**config.mk**
```make
export PLATFORM = ihp-sg13g2
export DESIGN_NAME = result_display_flat
export DESIGN_NICKNAME = d
export VERILOG_FILES = /design/src/rtl/result_display_if.sv /design/src/rtl/result_display.sv /design/src/flat_wrapper.sv
export SDC_FILE = /design/constraint.sdc
export NUM_CORES = 1
export LEC_CHECK = 0
export ABC_AREA = 1
export BUFFER_PORTS_ARGS = -buffer_cell sg13g2_buf_4
export CORE_ASPECT_RATIO = 1.75
export CORE_UTILIZATION = 45
export DETAILED_ROUTE_END_ITERATION = 12
export PLACE_DENSITY = 0.76
export SYNTH_ARGS = -nofsm -noshare
export SYNTH_HDL_FRONTEND = slang
export SYNTH_SLANG_ARGS = --single-unit
```
**constraint.sdc**
```tcl
create_clock -name clk -period 1.8 [get_ports clk]
set_input_delay 0.09 -clock clk [delete_from_list [all_inputs] [get_ports clk]]
set_output_delay 0.09 -clock clk [all_outputs]
set_load 0.01 [all_outputs]
```
**src/rtl/result_display_if.sv**
```systemverilog
// Result-display handshake bundle: operand and flags in, busy/done and four
// active-low seven-segment digit bytes out.
interface result_display_if;
  logic [7:0] value;
  logic       addSubOverflow;
  logic [1:0] multDivOverflow;
  logic       load;
  logic       busy;
  logic       done;
  logic [7:0] HEX0;
  logic [7:0] HEX1;
  logic [7:0] HEX2;
  logic [7:0] HEX3;

  modport master (
    output value, addSubOverflow, multDivOverflow, load,
    input  busy, done, HEX0, HEX1, HEX2, HEX3
  );

  modport slave (
    input  value, addSubOverflow, multDivOverflow, load,
    output busy, done, HEX0, HEX1, HEX2, HEX3
  );
endinterface

```
**src/rtl/result_display.sv**
```systemverilog
// Serial double-dabble binary-to-BCD converter driving three digit displays plus sign.
// Define RESULT_DISPLAY_SIGNED_EN to treat value as two's complement with a minus on HEX3.
module result_display (
  input  logic            clk,
  input  logic            rst,
  result_display_if.slave bus
);

  typedef enum logic [1:0] {IDLE, SHIFT, UPDATE} state_e;

  state_e      state_q, state_d;
  logic [7:0]  op_q, op_d;
  logic [11:0] bcd_q, bcd_d;
  logic [2:0]  cnt_q, cnt_d;
  logic        as_q, as_d;
  logic [1:0]  md_q, md_d;
  logic [7:0]  hex0_q, hex0_d;
  logic [7:0]  hex1_q, hex1_d;
  logic [7:0]  hex2_q, hex2_d;
  logic [7:0]  magnitude;
  logic [11:0] bcd_adj;
  logic [19:0] work;
  logic [3:0]  dig_h, dig_t, dig_o;

  function automatic logic [6:0] seg7(input logic [3:0] d);
    case (d)
      4'd0:    seg7 = 7'h40;
      4'd1:    seg7 = 7'h79;
      4'd2:    seg7 = 7'h24;
      4'd3:    seg7 = 7'h30;
      4'd4:    seg7 = 7'h19;
      4'd5:    seg7 = 7'h12;
      4'd6:    seg7 = 7'h02;
      4'd7:    seg7 = 7'h78;
      4'd8:    seg7 = 7'h00;
      4'd9:    seg7 = 7'h10;
      default: seg7 = 7'h7F;
    endcase
  endfunction

  function automatic logic [3:0] dabble(input logic [3:0] d);
    dabble = (d >= 4'd5) ? d + 4'd3 : d;
  endfunction

`ifdef RESULT_DISPLAY_SIGNED_EN
  logic neg_q, neg_d;
  logic [7:0] hex3_q, hex3_d;
  assign magnitude = bus.value[7] ? (~bus.value + 8'd1) : bus.value;
`else
  assign magnitude = bus.value;
`endif

  // State register.
  // NOTE: sequential state uses non-blocking (<=) so every flop samples pre-edge values.
  always_ff @(posedge clk or posedge rst) begin
    if (rst) begin
      state_q <= IDLE;
      op_q    <= '0;
      bcd_q   <= '0;
      cnt_q   <= '0;
      as_q    <= 1'b0;
      md_q    <= '0;
      hex0_q  <= 8'hFF;
      hex1_q  <= 8'hFF;
      hex2_q  <= 8'hFF;
`ifdef RESULT_DISPLAY_SIGNED_EN
      neg_q   <= 1'b0;
      hex3_q  <= 8'hFF;
`endif
    end else begin
      state_q <= state_d;
      op_q    <= op_d;
      bcd_q   <= bcd_d;
      cnt_q   <= cnt_d;
      as_q    <= as_d;
      md_q    <= md_d;
      hex0_q  <= hex0_d;
      hex1_q  <= hex1_d;
      hex2_q  <= hex2_d;
`ifdef RESULT_DISPLAY_SIGNED_EN
      neg_q   <= neg_d;
      hex3_q  <= hex3_d;
`endif
    end
  end

  // Next-state logic.
  always_comb begin
    state_d = state_q;
    case (state_q)
      IDLE:    if (bus.load) state_d = SHIFT;
      SHIFT:   if (cnt_q == 3'd7) state_d = UPDATE;
      UPDATE:  state_d = IDLE;
      default: state_d = IDLE;
    endcase
  end

  // Datapath: capture, one dabble-and-shift per SHIFT cycle, display encode.
  // NOTE: every always_comb output is defaulted first so no path infers a latch.
  always_comb begin
    op_d   = op_q;
    bcd_d  = bcd_q;
    cnt_d  = cnt_q;
    as_d   = as_q;
    md_d   = md_q;
    hex0_d = hex0_q;
    hex1_d = hex1_q;
    hex2_d = hex2_q;
`ifdef RESULT_DISPLAY_SIGNED_EN
    neg_d  = neg_q;
    hex3_d = hex3_q;
`endif

    bcd_adj = {dabble(bcd_q[11:8]), dabble(bcd_q[7:4]), dabble(bcd_q[3:0])};
    work    = {bcd_adj, op_q} << 1;
    dig_h   = work[19:16];
    dig_t   = work[15:12];
    dig_o   = work[11:8];

    case (state_q)
      IDLE: begin
        if (bus.load) begin
          op_d  = magnitude;
          bcd_d = '0;
          cnt_d = '0;
          as_d  = bus.addSubOverflow;
          md_d  = bus.multDivOverflow;
`ifdef RESULT_DISPLAY_SIGNED_EN
          neg_d = bus.value[7];
`endif
        end
      end
      SHIFT: begin
        bcd_d = work[19:8];
        op_d  = work[7:0];
        if (cnt_q != 3'd7) begin
          cnt_d = cnt_q + 3'd1;
        end else begin
          // Last shift: the display is loaded so it is valid throughout UPDATE.
          hex0_d = {~md_q[0], seg7(dig_o)};
          hex1_d = {~md_q[1], (dig_h == 4'd0 && dig_t == 4'd0) ? 7'h7F : seg7(dig_t)};
          hex2_d = {~as_q, (dig_h == 4'd0) ? 7'h7F : seg7(dig_h)};
`ifdef RESULT_DISPLAY_SIGNED_EN
          hex3_d = neg_q ? 8'hBF : 8'hFF;
`endif
        end
      end
      default: ;
    endcase
  end

  // Output decode.
  always_comb begin
    bus.busy = (state_q != IDLE);
    bus.done = (state_q == UPDATE);
  end

  assign bus.HEX0 = hex0_q;
  assign bus.HEX1 = hex1_q;
  assign bus.HEX2 = hex2_q;
`ifdef RESULT_DISPLAY_SIGNED_EN
  assign bus.HEX3 = hex3_q;
`else
  assign bus.HEX3 = 8'hFF;
`endif

endmodule

```
**src/flat_wrapper.sv**
```systemverilog
// flat-port wrapper written by rule: the top's interface ports become plain ports
module result_display_flat 
  (clk, rst, bus_value, bus_addSubOverflow, bus_multDivOverflow, bus_load, bus_busy, bus_done, bus_HEX0, bus_HEX1, bus_HEX2, bus_HEX3);
  result_display_if bus_i ();
  input  logic clk;
  input  logic rst;
  input wire logic [$bits(bus_i.value)-1:0] bus_value;
  input wire logic [$bits(bus_i.addSubOverflow)-1:0] bus_addSubOverflow;
  input wire logic [$bits(bus_i.multDivOverflow)-1:0] bus_multDivOverflow;
  input wire logic [$bits(bus_i.load)-1:0] bus_load;
  output wire logic [$bits(bus_i.busy)-1:0] bus_busy;
  output wire logic [$bits(bus_i.done)-1:0] bus_done;
  output wire logic [$bits(bus_i.HEX0)-1:0] bus_HEX0;
  output wire logic [$bits(bus_i.HEX1)-1:0] bus_HEX1;
  output wire logic [$bits(bus_i.HEX2)-1:0] bus_HEX2;
  output wire logic [$bits(bus_i.HEX3)-1:0] bus_HEX3;
  assign bus_i.value = bus_value;
  assign bus_i.addSubOverflow = bus_addSubOverflow;
  assign bus_i.multDivOverflow = bus_multDivOverflow;
  assign bus_i.load = bus_load;
  assign bus_busy = bus_i.busy;
  assign bus_done = bus_i.done;
  assign bus_HEX0 = bus_i.HEX0;
  assign bus_HEX1 = bus_i.HEX1;
  assign bus_HEX2 = bus_i.HEX2;
  assign bus_HEX3 = bus_i.HEX3;
  result_display u_core (.clk(clk), .rst(rst), .bus(bus_i));
endmodule
```
**ihp-sg13g2_excerpts/config.mk**
```make
# Excerpt of ihp-sg13g2/config.mk
# The design's config.mk overrides what is set with ?=.
export DONT_USE_CELLS += \
sg13g2_lgcp_1 \
sg13g2_sighold \
sg13g2_slgcp_1 \
sg13g2_dfrbp_2
export IO_PLACER_V ?= Metal2
export IO_PLACER_H ?= Metal3
export MIN_ROUTING_LAYER    ?= Metal2
export MAX_ROUTING_LAYER    ?= Metal5
```
**ihp-sg13g2_excerpts/tech.lef**
```lef
# Excerpt of ihp-sg13g2/lef/sg13g2_tech.lef
LAYER Metal2
  TYPE ROUTING ;
  DIRECTION VERTICAL ;
  PITCH 0.48 ;
  WIDTH 0.20 ;
END Metal2
LAYER Metal3
  TYPE ROUTING ;
  DIRECTION HORIZONTAL ;
  PITCH 0.42 ;
  WIDTH 0.20 ;
END Metal3
LAYER Metal4
  TYPE ROUTING ;
  DIRECTION VERTICAL ;
  PITCH 0.48 ;
  WIDTH 0.20 ;
END Metal4
LAYER Metal5
  TYPE ROUTING ;
  DIRECTION HORIZONTAL ;
  PITCH 0.42 ;
  WIDTH 0.20 ;
END Metal5
# Excerpt of ihp-sg13g2/lef/sg13g2_stdcell.lef
SITE CoreSite
  CLASS CORE ;
  SIZE 0.48 BY 3.78 ;
END CoreSite
```
**ihp-sg13g2_excerpts/setRC.tcl**
```tcl
# Excerpt of ihp-sg13g2/setRC.tcl
# kohm/um and pF/um, for estimates until the routed wires are extracted.
set_layer_rc -layer Metal2 -resistance 2.53519E-03 -capacitance 1.69121E-04
set_layer_rc -layer Metal3 -resistance 1.54329E-03 -capacitance 1.82832E-04
set_layer_rc -layer Metal4 -resistance 6.31424E-04 -capacitance 1.66454E-04
set_layer_rc -layer Metal5 -resistance 6.84051E-04 -capacitance 8.57431E-05
set_wire_rc -signal -resistance 2.07259E-03 -capacitance 1.73072E-04
set_wire_rc -clock -resistance 2.48603E-03 -capacitance 1.44812E-04
```
**ihp-sg13g2_excerpts/cells.lib**
```liberty
/* An excerpt, not the whole library; the values are those that the flow read. It holds, for a
   selection of cell families, the type with the most instances after synthesis of run 1. It also
   covers part of the worst setup path after layout of run 1. Some of that path's arcs have their
   delay table, in full. Further tables are examples, with their first few index points only.
   Everything else is left out. */
/* ihp-sg13g2/lib/sg13g2_stdcell_typ_1p20V_25C.lib */
library (sg13g2_stdcell_typ_1p20V_25C) {
  delay_model : table_lookup;
  capacitive_load_unit (1,pf);
  leakage_power_unit : "1pW";
  time_unit : "1ns";
  voltage_unit : "1V";
  nom_temperature : 25;
  nom_voltage : 1.2;
  operating_conditions (sg13g2_stdcell_typ_1p20V_25C) {
    process : 1;
    temperature : 25;
    voltage : 1.2;
  }
  lu_table_template (TIMING_DELAY_7x7ds1) {
    variable_1 : input_net_transition;
    variable_2 : total_output_net_capacitance;
  }
  power_lut_template (passive_POWER_7x1ds1) {
    variable_1 : input_transition_time;
  }
  cell (sg13g2_dfrbpq_1) {
    area : 48.9888;
    cell_leakage_power : 510.516;
    pin (Q) {
      direction : "output";
      function : "IQ";
      timing () {
        related_pin : "CLK";
        timing_sense : non_unate;
        timing_type : rising_edge;
        cell_fall (TIMING_DELAY_7x7ds1) {
          index_1 ("0.0186, 0.0966, 0.174, 0.3294, 0.6408, 1.263, 2.5074");
          index_2 ("0.001, 0.0234, 0.039, 0.0648, 0.108, 0.18, 0.3");
          values ( \
            "0.154285, 0.209118, 0.243731, 0.300859, 0.396453, 0.555453, 0.820278", \
            "0.191894, 0.246853, 0.281603, 0.338701, 0.434144, 0.593605, 0.857955", \
            "0.217177, 0.272107, 0.306819, 0.363899, 0.459339, 0.618299, 0.883161", \
            "0.253708, 0.308658, 0.343414, 0.400468, 0.495945, 0.654813, 0.919667", \
            "0.304544, 0.359502, 0.394272, 0.451322, 0.546755, 0.705678, 0.97054", \
            "0.373717, 0.428682, 0.463415, 0.520528, 0.615938, 0.774976, 1.03977", \
            "0.460282, 0.51517, 0.549932, 0.607023, 0.702482, 0.861511, 1.12629" \
          );
        }
      }
    }
    pin (CLK) {
      direction : "input";
      capacitance : 0.00276968;
      internal_power () {
        rise_power (passive_POWER_7x1ds1) {
          index_1 ("0.0186, 0.0966");
          values ( \
            "0.0110468, 0.0106605" \
          );
        }
      }
    }
    pin (D) {
      direction : "input";
      capacitance : 0.00141962;
    }
    pin (RESET_B) {
      direction : "input";
      capacitance : 0.00508666;
    }
    ff (IQ,IQN) {
      clear : "RESET_B'";
      clocked_on : "CLK";
      next_state : "D";
    }
  }
  cell (sg13g2_inv_1) {
    area : 5.4432;
    cell_leakage_power : 63.0032;
    pin (Y) {
      direction : "output";
      function : "!(A)";
    }
    pin (A) {
      direction : "input";
      capacitance : 0.00286745;
    }
  }
  cell (sg13g2_nand2_1) {
    area : 7.2576;
    cell_leakage_power : 81.2456;
    pin (Y) {
      direction : "output";
      function : "!(A*B)";
    }
    pin (A) {
      direction : "input";
      capacitance : 0.00288593;
    }
    pin (B) {
      direction : "input";
      capacitance : 0.00297812;
    }
  }
  cell (sg13g2_o21ai_1) {
    area : 9.072;
    cell_leakage_power : 126.64;
    pin (Y) {
      direction : "output";
      function : "!((A1+A2)*B1)";
      timing () {
        related_pin : "A1";
        timing_sense : negative_unate;
        timing_type : combinational;
        cell_rise (TIMING_DELAY_7x7ds1) {
          index_1 ("0.0186, 0.0966, 0.174, 0.3294, 0.6408, 1.263, 2.5074");
          index_2 ("0.001, 0.0234, 0.039, 0.0648, 0.108, 0.18, 0.3");
          values ( \
            "0.0668415, 0.223627, 0.330984, 0.508018, 0.804765, 1.29807, 2.12143", \
            "0.0953483, 0.256032, 0.363672, 0.540956, 0.837477, 1.33134, 2.15476", \
            "0.113884, 0.283765, 0.391799, 0.569293, 0.86581, 1.36012, 2.18272", \
            "0.14018, 0.334521, 0.447091, 0.626565, 0.923634, 1.41808, 2.24234", \
            "0.177062, 0.419033, 0.545726, 0.737104, 1.04045, 1.5361, 2.35958", \
            "0.230108, 0.545586, 0.69841, 0.92049, 1.25197, 1.76604, 2.59242", \
            "0.311662, 0.729801, 0.929623, 1.20332, 1.59581, 2.17108, 3.04503" \
          );
        }
      }
    }
    pin (A1) {
      direction : "input";
      capacitance : 0.00337155;
    }
    pin (A2) {
      direction : "input";
      capacitance : 0.0033406;
    }
    pin (B1) {
      direction : "input";
      capacitance : 0.00320963;
    }
  }
}
```
### Cells and area after synthesis of run 1, for the excerpt's cell types

Instances and area
* nand2_1: count 70, area of all instances 508.0 µm²
* inv_1: count 65, area of all instances 353.8 µm²
* o21ai_1: count 56, area of all instances 508.0 µm²
* dfrbpq_1: count 52, area of all instances 2547.4 µm²
* types not in the excerpt (19): count 95, area of all instances 894.2 µm²
* all cells: count 338, area of all instances 4811.5 µm²

### Slew, load and delay along the final worst setup path of run 1

With extracted wires. A load is pins plus wire; the timer also models wire resistance, so a delay can differ from the table's value at that load.

* path type: register to register
* launch clock arrival: 0.2329 ns

Arc by arc
* dfrbpq_1: arc CLK to Q, edge in and out rise to fall, wire delay to the input 0.0000 ns, slew at the input 0.0457 ns, output load 0.0298 pF, arc delay 0.2363 ns, output arrival 0.4692 ns
* o21ai_1: arc A2 to Y, edge in and out fall to rise, wire delay to the input 0.0003 ns, slew at the input 0.0970 ns, output load 0.0125 pF, arc delay 0.1722 ns, output arrival 0.6418 ns
* nand2_1: arc A to Y, edge in and out rise to fall, wire delay to the input 0.0000 ns, slew at the input 0.1583 ns, output load 0.0101 pF, arc delay 0.1161 ns, output arrival 0.7579 ns
* xnor2_1: arc B to Y, edge in and out fall to rise, wire delay to the input 0.0001 ns, slew at the input 0.0894 ns, output load 0.0139 pF, arc delay 0.1535 ns, output arrival 0.9114 ns
* inv_1: arc A to Y, edge in and out rise to fall, wire delay to the input 0.0001 ns, slew at the input 0.1448 ns, output load 0.0109 pF, arc delay 0.0872 ns, output arrival 0.9988 ns
* nor2_1: arc B to Y, edge in and out fall to rise, wire delay to the input 0.0001 ns, slew at the input 0.0628 ns, output load 0.0068 pF, arc delay 0.0843 ns, output arrival 1.0832 ns
* inv_1: arc A to Y, edge in and out rise to fall, wire delay to the input 0.0000 ns, slew at the input 0.0782 ns, output load 0.0135 pF, arc delay 0.0752 ns, output arrival 1.1584 ns
* a21oi_2: arc A1 to Y, edge in and out fall to rise, wire delay to the input 0.0000 ns, slew at the input 0.0583 ns, output load 0.0220 pF, arc delay 0.1192 ns, output arrival 1.2777 ns
* nand2_1: arc A to Y, edge in and out rise to fall, wire delay to the input 0.0001 ns, slew at the input 0.1184 ns, output load 0.0056 pF, arc delay 0.0810 ns, output arrival 1.3588 ns
* o21ai_1: arc A1 to Y, edge in and out fall to rise, wire delay to the input 0.0000 ns, slew at the input 0.0590 ns, output load 0.0020 pF, arc delay 0.0884 ns, output arrival 1.4472 ns

* data arrival time: 1.4472 ns
* required time: 1.9085 ns
* slack: 0.4613 ns

==> summary.txt, run 1 <==
Placed design
  • Port bufs: 39
  • Pre-CTS WS: a little under 0.5 ns
  • Post-DP HPWL: between 6000 and 7000 µm
  • Post-Place Cell Area: between 5000 and 6000 µm²
  • Placed Cells: slightly below 400
  • GPL Wtd Cong: a little under 0.5

STA
  • Slew headroom: around 86%
  • Final hold violation count: 0
  • Max Freq: between 700 and 800 MHz
  • Min Hold Slack: between 0.02 and 0.03 ns
  • Post-route setup slack: 0.461 ns
  • Final setup viols: 0
  • Part of the cycle the worst path needs: approximately three quarters
  • Setup TNS Final: 0 ns
  • Crit path time final: between 1 and 1.5 ns
  • Unrepaired setup endpoints after global routing: false
  • Least-Margin Pin Slew: 0.343 ns
  • Slew Viols, Final: 0
  • Worst clock skew: 0.00525 ns
  • Max-fanout violation count: 0

Final layout
  • Final cell count without fillers: roughly 400
  • Nets: ~420
  • Post-layout util: roughly 55%
  • Share of layout cells above drive strength 1: roughly 15%
  • Area grow syn2layout: 17.3%
  • N_diodes: 0
  • # fillers: between 500 and 600
  • Commonest non-fill, non-tap cell in the layout: nand2_1
  • Final instance area: about 5600 µm²
  • Most frequent cells in the layout: 70 x nand2_1, 69 x inv_1, 56 x o21ai_1

Die
  • DIE HEIGHT: roughly 170 µm
  • Tapcells: 0
  • Initial Util: 46.8%
  • Die W: between 100 and 150 µm
  • I/O Pins: 48
  • Die Area: between 15000 and 20000 µm²
  • # rows: 35
  • Core Area: about 10000 µm²

Setup path
  • Crit path DAT: 1.45 ns
  • Slowest Stage Delay on Critical Path: ~0.24 ns
  • Critical path class: reg -> reg
  • Critical Path Source Type: flip-flop
  • WP buf/inv: 2
  • Required time of the critical path: ~1.9 ns
  • Family with the most delay on the worst path: compound AO/OA/AOI/OAI gates
  • Crit. End Element: flip-flop
  • R2R setup slack: ~0.46 ns
  • CP cell instances: o21ai_1, nand2_1, xnor2_1, inv_1, nor2_1, inv_1, a21oi_2, nand2_1, o21ai_1
  • Slowest CP cell: dfrbpq_1
  • Worst-path maximum fanout: 7

Min path
  • Worst min path class: in -> reg

Flow run
  • Max-Cap Viols: 0

Detailed routing
  • Via count: 2187
  • Initial DRT Pass Iterations: 4
  • DRC Markers: 0
  • Final wirelength: around 8000 µm
  • Wl on Metal2: 4790 µm
  • Metal4 Wirelength: approximately 140 µm
  • WL Metal3: around 3000 µm
  • Antenna Nets Post-Route: 0
  • Avg WL per Cell: around 20 µm
  • Initial DRC count: about 150
  • Vias per inst: about 5.4

CTS
  • Post-CTS Setup Inserts: 0
  • Htree depth: 3
  • Root buffer cell: buf_4
  • Worst-case clock buffer depth: 2
  • Worst skew pair latency: roughly 0.24 ns
  • Clk pin slew, worst setup/hold paths: roughly 0.050 ns
  • CTS tree: built
  • Clock Sinks: 52
  • Clock buffer count from CTS: 9

Yosys
  • Post-synth top area share: a little over half
  • Synth Register Bits: 52
  • Mapped Avg Cell Area: about 14 µm²
  • Total number of yosys warnings: 1
  • Cells after Synth: approximately 340
  • Yosys cell types: 23
  • Sequential area share after synthesis: 52.9%
  • Post-synthesis instance area: just under 5000 µm²
  • Top cells by area, synth: dfrbpq_1 53%, nand2_1 11%, o21ai_1 11%, inv_1 7.4%, nor2_1 2.9%
  • Synth area leader: dfrbpq_1

Power and ir drop
  • Switching power total: 1.44 mW
  • LEAKAGE: about 320 nW
  • Switching power share of the total: a little under a third
  • Internal: approximately 3.2 mW
  • Combinational share of power: a little under two fifths
  • Worst VDD drop: approximately 5.3 mV
  • Clk network pwr share: roughly a tenth
  • Pwr Total: 4.62 mW
  • Pwr/cell area: between 800 and 900 nW/µm²
  • Sequential share of power: roughly 53%

GRT
  • Vias in the first global route: ~2200
  • First-pass GRT wire length: ~13000 µm
  • Overall Global Routing Usage: around 6%
  • Largest net degree at the start of global routing: 9
  • Grt ovf: 0
  • Initial antenna violation count: 0

Run status
  • Status: completed
==> routing by layer <==
layer,part of all wire (%),up-vias,track usage [%]
Metal2,60,925,17.7
Metal5,0,-,0
Metal4,1.7,0,0
Metal3,38,38,8.04
Metal1,-,1224,-
==> path summary, 6_finish.rpt <==
kind | from | to | cells past startpoint
worst max-delay path | u_core.bcd_q[1]$_DFFE_PP0P_ | u_core.bus.HEX0[3]$_DFFE_PP1P_ | 9
worst max register to register | u_core.bcd_q[1]$_DFFE_PP0P_ | u_core.bus.HEX0[3]$_DFFE_PP1P_ | 9
worst min-delay path | bus_value[0] | u_core.op_q[0]$_DFFE_PP0P_ | 3
min in group asynchronous | rst | u_core.state_q[0]$_DFFE_PP0P_ | 2
worst min register to register | u_core.bus.HEX1[3]$_DFFE_PP1P_ | u_core.bus.HEX1[3]$_DFFE_PP1P_ | 2
max in group asynchronous | rst | u_core.bus.HEX0[3]$_DFFE_PP1P_ | 4
==> power groups by stage <==
stage	sequential (mW)	clock, mW	combinational [mW]
after CTS	2.44	0.442	1.77
after floorplan	2.41	0	1.18
final	2.43	0.430	1.76
after global placement	2.45	0	1.72
after detailed placement	2.46	0	1.76
after global routing	2.47	0.486	1.99
==> worst min-delay path, stage by stage <==
cell     delay [ns]
buf_4          0.06
nand2_1        0.03
o21ai_1        0.04
==> sequential cells by signal (all words and copies together) (netlist names) <==
signal and flops:
u_core.bus.HEX2 8, u_core.op_q 8, u_core.md_q 2, u_core.state_q 2
u_core.bcd_q 12, u_core.cnt_q 3, u_core.bus.HEX0 8, u_core.bus.HEX1 8
u_core.as_q 1
==> cell usage after synthesis <==
| library cell | n |
|---|---|
| xnor2_1 | 5 |
| nand2_1 | 70 |
| a21o_1 | 1 |
| a21oi_2 | 2 |
| buf_2 | 1 |
| nand2_2 | 1 |
| nand4_1 | 1 |
| nor2_1 | 19 |
| a22oi_1 | 8 |
| dfrbpq_1 | 52 |
| nand2b_1 | 3 |
| tiehi | 1 |
| a21oi_1 | 8 |
| nor2b_1 | 6 |
| nor2_2 | 7 |
| nand3_1 | 13 |
| inv_1 | 65 |
| o21ai_1 | 56 |
| nor3_1 | 2 |
| nor2b_2 | 2 |
| buf_1 | 13 |
| mux2_1 | 1 |
| and3_1 | 1 |
==> cell type report <==
cell class / instances / area (µm²) / area share [%]
clock buffer: 9 / 131 / 2.31
timing repair buffer: 61 / 735 / 13.0
inverter: 65 / 354 / 6.27
tie: 8 / 58.1 / 1.03
multi-input combinational: 206 / 1800 / 31.9
sequential: 52 / 2550 / 45.1
clock inverter: 4 / 21.8 / 0.386
==> kinds of logic after synthesis <==
kind of cell              after synthesis  synth area share (%)
xor gates and xnor gates                5                  1.51
other                                   1                 0.151
muxes                                   1                 0.377
buffers and inverters                  79                  9.50
DFF                                    52                  52.9
AOI/OAI and AO/OA                      75                  14.7
and+or+nand+nor                       125                  20.8
==> timing repair <==
action                                 CTS  global route
resized for setup                        0             0
hold buffers                             0             1
endpoints found under the hold margin    0             1
Note: power is estimated with default switching activity, not from simulation.
==> inputs of run 2 (changes only) <==
--- a/config.mk
+++ b/config.mk
@@ -10,7 +10,7 @@
 export CORE_ASPECT_RATIO = 1.75
 export CORE_UTILIZATION = 45
 export DETAILED_ROUTE_END_ITERATION = 12
-export PLACE_DENSITY = 0.76
+export PLACE_DENSITY = 0.79
 export SYNTH_ARGS = -nofsm -noshare
 export SYNTH_HDL_FRONTEND = slang
 export SYNTH_SLANG_ARGS = --single-unit
==> constraint.sdc (replaced) <==
create_clock -name clk -period 1.2 [get_ports clk]
set_input_delay 0.06 -clock clk [delete_from_list [all_inputs] [get_ports clk]]
set_output_delay 0.06 -clock clk [all_outputs]
set_load 0.01 [all_outputs]
==> run 2 against run 1 <==
Combinational power increased by 88%. Sequential power increased by 49%. Largest power group unchanged. Highest routed layer unchanged. Sequential share of layout area decreased by 3.6 points. The run now ends with negative setup slack unresolved.
==> summary.txt, run 2 (synthesized netlist as in run 1, its figures left out) <==
Power and ir drop
  • Pwr/cell area: 1230 nW/µm² (+50%)
  • Worst VDD drop: 11.3 mV (+110%)
  • LEAKAGE: 294 nW (-7.0%)

GRT
  • Largest net degree at the start of global routing: 9 (unchanged)
  • Vias in the first global route: 2397 (+10%)
  • Overall Global Routing Usage: 6.52% (+0.36 points)
  • Initial antenna violation count: 0 (unchanged)
  • First-pass GRT wire length: 14100 µm (+8.3%)
  • Grt ovf: 0 (unchanged)

CTS
  • Root buffer cell: buf_4
  • Clk pin slew, worst setup/hold paths: 0.05 ns (about the same)
  • Worst skew pair latency: 0.23 ns (about the same)
  • CTS tree: built
  • Worst-case clock buffer depth: 2 (unchanged)
  • Htree depth: 3 (unchanged)
  • Clock Sinks: 52 (unchanged)
  • Clock buffer count from CTS: 9 (unchanged)

Setup path
  • R2R setup slack: -0.02 ns (-0.48 ns)
  • Required time of the critical path: 1.32 ns (-0.59 ns)
  • Critical path class: reg -> reg
  • R2R Path End: u_core.bus.HEX1[3]$_DFFE_PP1P_
  • R2r startpoint: u_core.bcd_q[4]$_DFFE_PP0P_
  • Register-to-Register Path Depth: 8 (-1)
  • Critical Path Source Type: flip-flop
  • Crit. End Element: flip-flop
  • Crit path DAT: 1.34 ns (-0.11 ns)
  • Worst-path maximum fanout: 6 (-1)

Detailed routing
  • WL Metal3: 3290 µm (+7.1%)
  • Vias per inst: 5.43 (+0.47%)
  • DRC Markers: 0 (unchanged)
  • Initial DRT Pass Iterations: 4 (unchanged)
  • Antenna Nets Post-Route: 0 (unchanged)
  • Wl on Metal2: 5370 µm (+12%)
  • Final wirelength: 9090 µm (+14%)
  • Initial DRC count: 165 (+12%)
  • Metal4 Wirelength: 438 µm (+220%)
  • Avg WL per Cell: 20.3 µm (+2.6%)
  • Via count: 2436 (+11%)

Die
  • Tapcells: 0 (unchanged)
  • # rows: 35 (unchanged)
  • I/O Pins: 48 (unchanged)
  • Die Area: 19400 µm² (unchanged)
  • DIE HEIGHT: 172 µm (unchanged)
  • Initial Util: 46.8% (unchanged)
  • Die W: 113 µm (unchanged)
  • Core Area: 10300 µm² (unchanged)

STA
  • Slew headroom: 90.2% (+3.9 points)
  • Crit path time final: 1.22 ns (-0.118 ns)
  • Post-route setup slack: -0.0208 ns (-0.482 ns)
  • Unrepaired setup endpoints after global routing: true
  • Worst clock skew: 0.00388 ns (-0.00137 ns)
  • Final hold violation count: 0 (unchanged)
  • Max Freq: 819 MHz (+9.7%)
  • Max-fanout violation count: 0 (unchanged)
  • Part of the cycle the worst path needs: 102% (+27 points)
  • Setup TNS Final: -0.0404 ns (-0.0404 ns)
  • Final setup viols: 2 (+2)
  • Slew Viols, Final: 0 (unchanged)
  • Least-Margin Pin Slew: 0.245 ns (-0.0978 ns)

Final layout
  • Nets: 461 (+11%)
  • Share of layout cells above drive strength 1: 22.5% (+7.7 points)
  • Most frequent cells in the layout: 65 x inv_1, 61 x nand2_1, 56 x o21ai_1
  • Largest register FFs: 12 (unchanged)
  • N_diodes: 0 (unchanged)
  • Commonest non-fill, non-tap cell in the layout: inv_1
  • Post-layout util: 59.7% (+4.9 points)
  • Area grow syn2layout: 27.7%
  • Biggest register: u_core.bcd_q
  • Final instance area: 6150 µm² (+8.8%)

Placed design
  • Post-DP HPWL: 6810 µm (+4.3%)
  • Post-Place Cell Area: 5660 µm² (+3.2%)
  • Port bufs: 39 (unchanged)
  • GPL Wtd Cong: 0.517 (+5.9%)

Min path
  • Min-Delay Endpoint: u_core.md_q[0]$_DFFE_PP0P_
  • Cells on Worst Hold Path: 2 (-1)
  • Hold Startpoint: bus_multDivOverflow[0]
  • Worst min path class: in -> reg

Flow run
  • Max-Cap Viols: 0 (unchanged)

Run status
  • Status: finished, violations left
  • Failing checks: negative setup slack
[run 2: changes by cell type in the layout (fill, tap and decap cells not counted), sizes merged]
| cell | before | now |
|---|---|---|
| buf | 69 | 111 |
| dlygate4sd3 | 1 | 3 |
[run 2: cell type report]
type                            count  area (µm²)
Clock buffer                        9         131
Tie cell                            8        58.1
Timing Repair Buffer              105        1150
Multi-Input combinational cell    206        1880
Clock inverter                      4        21.8
Inverter                           65         361
Fill cell                         562        4140
Sequential cell                    52        2550
[run 2: metrics by stage]
| step | cells | hold WS (ns) | total power, mW | setup slack [ns] |
|---|---|---|---|---|
| floorplan | 345 | 0.159 | 5.39 | 0.0220 |
| global route | 449 | 0.00142 | 8.09 | -0.0916 |
| global placement | 408 | 0.227 | 6.39 | 0.0320 |
| detailed placement | 408 | 0.232 | 6.51 | -0.0590 |
| CTS | 430 | 0.0185 | 7.21 | 0.00891 |
| finish | 449 | 0.0286 | 7.57 | -0.0208 |
[run 2: timing repair]
item                                   CTS  global route
pin swaps                                3            21
setup endpoints to repair               14            20
setup buffers                            6            20
hold buffers                             3             0
endpoints found under the hold margin    3             0
resized for setup                        1            29
[run 2: power by group]
group | internal, mW | switching (mW) | total [mW]
Combinational | 1.43 | 1.88 | 3.31
Sequential | 3.40 | 0.211 | 3.61
Clock | 0.286 | 0.360 | 0.646
Total | 5.12 | 2.45 | 7.57
[run 2: how the worst max path moves through the flow]
stage | start | end
final | u_core.bcd_q[4]$_DFFE_PP0P_ | u_core.bus.HEX1[3]$_DFFE_PP1P_
after global placement | u_core.bcd_q[9]$_DFFE_PP0P_ | u_core.bus.HEX2[1]$_DFFE_PP1P_
after CTS | u_core.bcd_q[1]$_DFFE_PP0P_ | u_core.bus.HEX0[3]$_DFFE_PP1P_
after global routing | u_core.bcd_q[0]$_DFFE_PP0P_ | u_core.bus.HEX0[3]$_DFFE_PP1P_
after floorplan | rst | u_core.as_q$_DFFE_PP0P_
after detailed placement | u_core.bcd_q[9]$_DFFE_PP0P_ | u_core.bus.HEX2[0]$_DFFE_PP1P_
[run 2: critical path, stage by stage, from the launching register on]
cell      delay (ns)
dfrbpq_1        0.19
buf_1           0.11
o21ai_1         0.13
a21oi_1         0.13
inv_1           0.09
buf_1           0.15
nand4_1         0.18
nand3_1         0.07
nand2_1         0.05
[run 2: metal layers]
layer	share of wire, %	track usage [%]	up-vias
Metal1	-	-	1312
Metal2	59	18.1	1052
Metal3	36	8.63	72
Metal4	4.8	0.488	0
Metal5	0	0	-
==> inputs of run 3 (changes only) <==
--- a/config.mk
+++ b/config.mk
@@ -8,9 +8,10 @@
 export ABC_AREA = 1
 export BUFFER_PORTS_ARGS = -buffer_cell sg13g2_buf_4
 export CORE_ASPECT_RATIO = 1.75
-export CORE_UTILIZATION = 45
+export CORE_UTILIZATION = 51
 export DETAILED_ROUTE_END_ITERATION = 12
-export PLACE_DENSITY = 0.79
+export PLACE_DENSITY = 0.87
 export SYNTH_ARGS = -nofsm -noshare
 export SYNTH_HDL_FRONTEND = slang
 export SYNTH_SLANG_ARGS = --single-unit
+export TNS_END_PERCENT = 20
==> run 3 against run 2 <==
The flow still finishes with violations (negative setup slack). Design area fell by 1.8%. Critical path depth up 2. Cell count fell by 1.3%. Highest routed layer is now Metal5. Die area fell by 8.8%. Sequential share of layout area is 0.76 points higher. Critical path type unchanged. Worst hold slack improved by 0.025 ns. Via count fell by 0.41%.
==> summary.txt, run 3 (synthesized netlist as in run 1, its figures left out) <==
Setup path
  • Required time of the critical path: 1.31 ns (about the same)
  • R2R Path End: u_core.bus.HEX0[3]$_DFFE_PP1P_
  • Critical path class: reg -> reg
  • R2r startpoint: u_core.bcd_q[1]$_DFFE_PP0P_
  • Crit path DAT: 1.37 ns (+0.03 ns)
  • Crit. End Element: flip-flop
  • Slowest Stage Delay on Critical Path: 0.18 ns (about the same)
  • Worst-path maximum fanout: 5 (-1)
  • WP buf/inv: 3 (unchanged)
  • R2R setup slack: -0.06 ns (-0.03 ns)
  • Critical Path Source Type: flip-flop
  • Family with the most delay on the worst path: compound AO/OA/AOI/OAI gates
  • Register-to-Register Path Depth: 10 (+2)
  • Slowest CP cell: dfrbpq_1
  • CP cell instances: o21ai_1, buf_1, nand2_2, xnor2_1, inv_2, nor2_2, inv_2, a21oi_2, nand2_1, o21ai_1

GRT
  • Grt ovf: 0 (unchanged)
  • Initial antenna violation count: 0 (unchanged)
  • Overall Global Routing Usage: 7.17% (+0.65 points)
  • Vias in the first global route: 2353 (-1.8%)
  • First-pass GRT wire length: 14000 µm (-0.71%)
  • Largest net degree at the start of global routing: 9 (unchanged)

STA
  • Max-fanout violation count: 0 (unchanged)
  • Max Freq: 797 MHz (-2.8%)
  • Worst clock skew: 0.00416 ns (+0.000273 ns)
  • Post-route setup slack: -0.0555 ns (-0.0347 ns)
  • Least-Margin Pin Slew: 0.237 ns (-0.00748 ns)
  • Crit path time final: 1.26 ns (+0.0347 ns)
  • Unrepaired setup endpoints after global routing: true
  • Part of the cycle the worst path needs: 105% (+2.9 points)
  • Setup TNS Final: -0.391 ns (-0.351 ns)
  • Slew headroom: 90.5% (+0.30 points)
  • Slew Viols, Final: 0 (unchanged)
  • Final hold violation count: 0 (unchanged)
  • Final setup viols: 12 (+10)

CTS
  • Htree depth: 3 (unchanged)
  • Clock buffer count from CTS: 9 (unchanged)
  • Clk pin slew, worst setup/hold paths: 0.05 ns (about the same)
  • Worst skew pair latency: 0.23 ns (about the same)
  • Root buffer cell: buf_4
  • CTS tree: built
  • Worst-case clock buffer depth: 2 (unchanged)
  • Clock Sinks: 52 (unchanged)

Die
  • Die W: 108 µm (-4.2%)
  • Initial Util: 52.9% (+6.1 points)
  • I/O Pins: 48 (unchanged)
  • Die Area: 17700 µm² (-8.8%)
  • # rows: 33 (-5.7%)
  • Core Area: 9100 µm² (-12%)
  • Tapcells: 0 (unchanged)
  • DIE HEIGHT: 163 µm (-4.8%)

Min path
  • Hold Startpoint: bus_value[7]
  • Worst min path class: in -> reg
  • Min-Delay Endpoint: u_core.op_q[7]$_DFFE_PP0P_
  • Cells on Worst Hold Path: 3 (+1)

Detailed routing
  • Initial DRT Pass Iterations: 4 (unchanged)
  • Uppermost layer routed: Metal5
  • Avg WL per Cell: 20.2 µm (-0.33%)
  • Antenna Nets Post-Route: 0 (unchanged)
  • Final wirelength: 8940 µm (-1.7%)
  • Wl on Metal2: 5250 µm (-2.2%)
  • WL Metal3: 3140 µm (-4.7%)
  • Initial DRC count: 148 (-10%)
  • Via count: 2426 (-0.41%)
  • Metal4 Wirelength: 540 µm (+23%)
  • Vias per inst: 5.48 (+0.94%)
  • DRC Markers: 0 (unchanged)

Final layout
  • Nets: 455 (-1.3%)
  • N_diodes: 0 (unchanged)
  • Area grow syn2layout: 25.4%
  • Commonest non-fill, non-tap cell in the layout: inv_1
  • Share of layout cells above drive strength 1: 20.1% (-2.4 points)
  • Final cell count without fillers: 443 (-1.3%)
  • Largest register FFs: 12 (unchanged)
  • Biggest register: u_core.bcd_q
  • Most frequent cells in the layout: 66 x inv_1, 63 x nand2_1, 56 x o21ai_1
  • Post-layout util: 66.3% (+6.6 points)

Run status
  • Status: finished, violations left
  • Failing checks: negative setup slack

Power and ir drop
  • Pwr/cell area: 1230 nW/µm² (+0.13%)
  • LEAKAGE: 225 nW (-23%)
  • Worst VDD drop: 16.1 mV (+42%)
  • Pwr Total: 7.44 mW (-1.7%)

Placed design
  • Post-DP HPWL: 6840 µm (+0.38%)
  • Placed Cells: 409 (+0.25%)
  • Pre-CTS WS: -0.0355 ns (+0.0234 ns)
  • GPL Wtd Cong: 0.500 (-3.3%)
  • Port bufs: 39 (unchanged)

Flow run
  • Max-Cap Viols: 0 (unchanged)
[run 3: cell types whose count changed in the layout (fill, tap and decap cells not counted), moves of 2 or more]
| cell | delta |
|---|---|
| nor2_1 | +3 |
| nand2_1 | +2 |
| nor2_2 | -3 |
| nand2_2 | -2 |
| buf_8 | -2 |
| buf_1 | -2 |
| buf_4 | -2 |
[run 3: layout make-up]
class / count / area, µm²
Timing Repair Buffer: 99 / 1060
Clock inverter: 4 / 21.8
Clock buffer: 9 / 131
Fill cell: 469 / 3070
Sequential cell: 52 / 2550
Tie cell: 8 / 58.1
Inverter: 65 / 359
Multi-Input combinational cell: 206 / 1850
[run 3: worst max path at each step]
stage                                      from                        endpoint  slack, ns  cells past startpoint
floorplan                                   rst         u_core.as_q$_DFFE_PP0P_       0.02                      1
global placement    u_core.bcd_q[9]$_DFFE_PP0P_  u_core.bus.HEX2[1]$_DFFE_PP1P_       0.02                     10
detailed placement  u_core.bcd_q[9]$_DFFE_PP0P_  u_core.bus.HEX1[3]$_DFFE_PP1P_      -0.04                     11
CTS                 u_core.bcd_q[0]$_DFFE_PP0P_  u_core.bus.HEX0[3]$_DFFE_PP1P_      -0.01                      9
global route        u_core.bcd_q[1]$_DFFE_PP0P_  u_core.bus.HEX1[3]$_DFFE_PP1P_      -0.15                      9
finish              u_core.bcd_q[1]$_DFFE_PP0P_  u_core.bus.HEX0[3]$_DFFE_PP1P_      -0.06                     10
[run 3: metrics by stage]
step	hold slack (ns)	area, µm²
after global placement	0.224	5620
after detailed placement	0.228	5620
after CTS	0.00332	5880
after global routing	0.0348	6030
final	0.0533	6030
after floorplan	0.159	4860
[run 3: worst register-to-register path, stage by stage, from the launching register on]
cell      delay, ns
dfrbpq_1       0.18
o21ai_1        0.16
buf_1          0.13
nand2_2        0.06
xnor2_1        0.13
inv_2          0.07
nor2_2         0.08
inv_2          0.06
a21oi_2        0.12
nand2_1        0.07
o21ai_1        0.08
[run 3: power by group]
group          switching [mW]  internal [mW]
registers               0.217           3.40
logic                    1.84           1.34
clock network           0.355          0.286
[run 3: routing by layer]
metal / track usage, % / up-vias
Metal4: 0.334 / 2
Metal3: 8.73 / 78
Metal2: 21.7 / 1048
Metal5: 0 / -
Metal1: - / 1298
[run 3: what timing repair did]
item | CTS | global route
setup endpoints to repair | 14 | 36
cloned | 0 | 0
setup buffers | 6 | 11
pin swaps | 7 | 13
endpoints found under the hold margin | 3 | 1
hold buffers | 3 | 1
resized for setup | 2 | 21
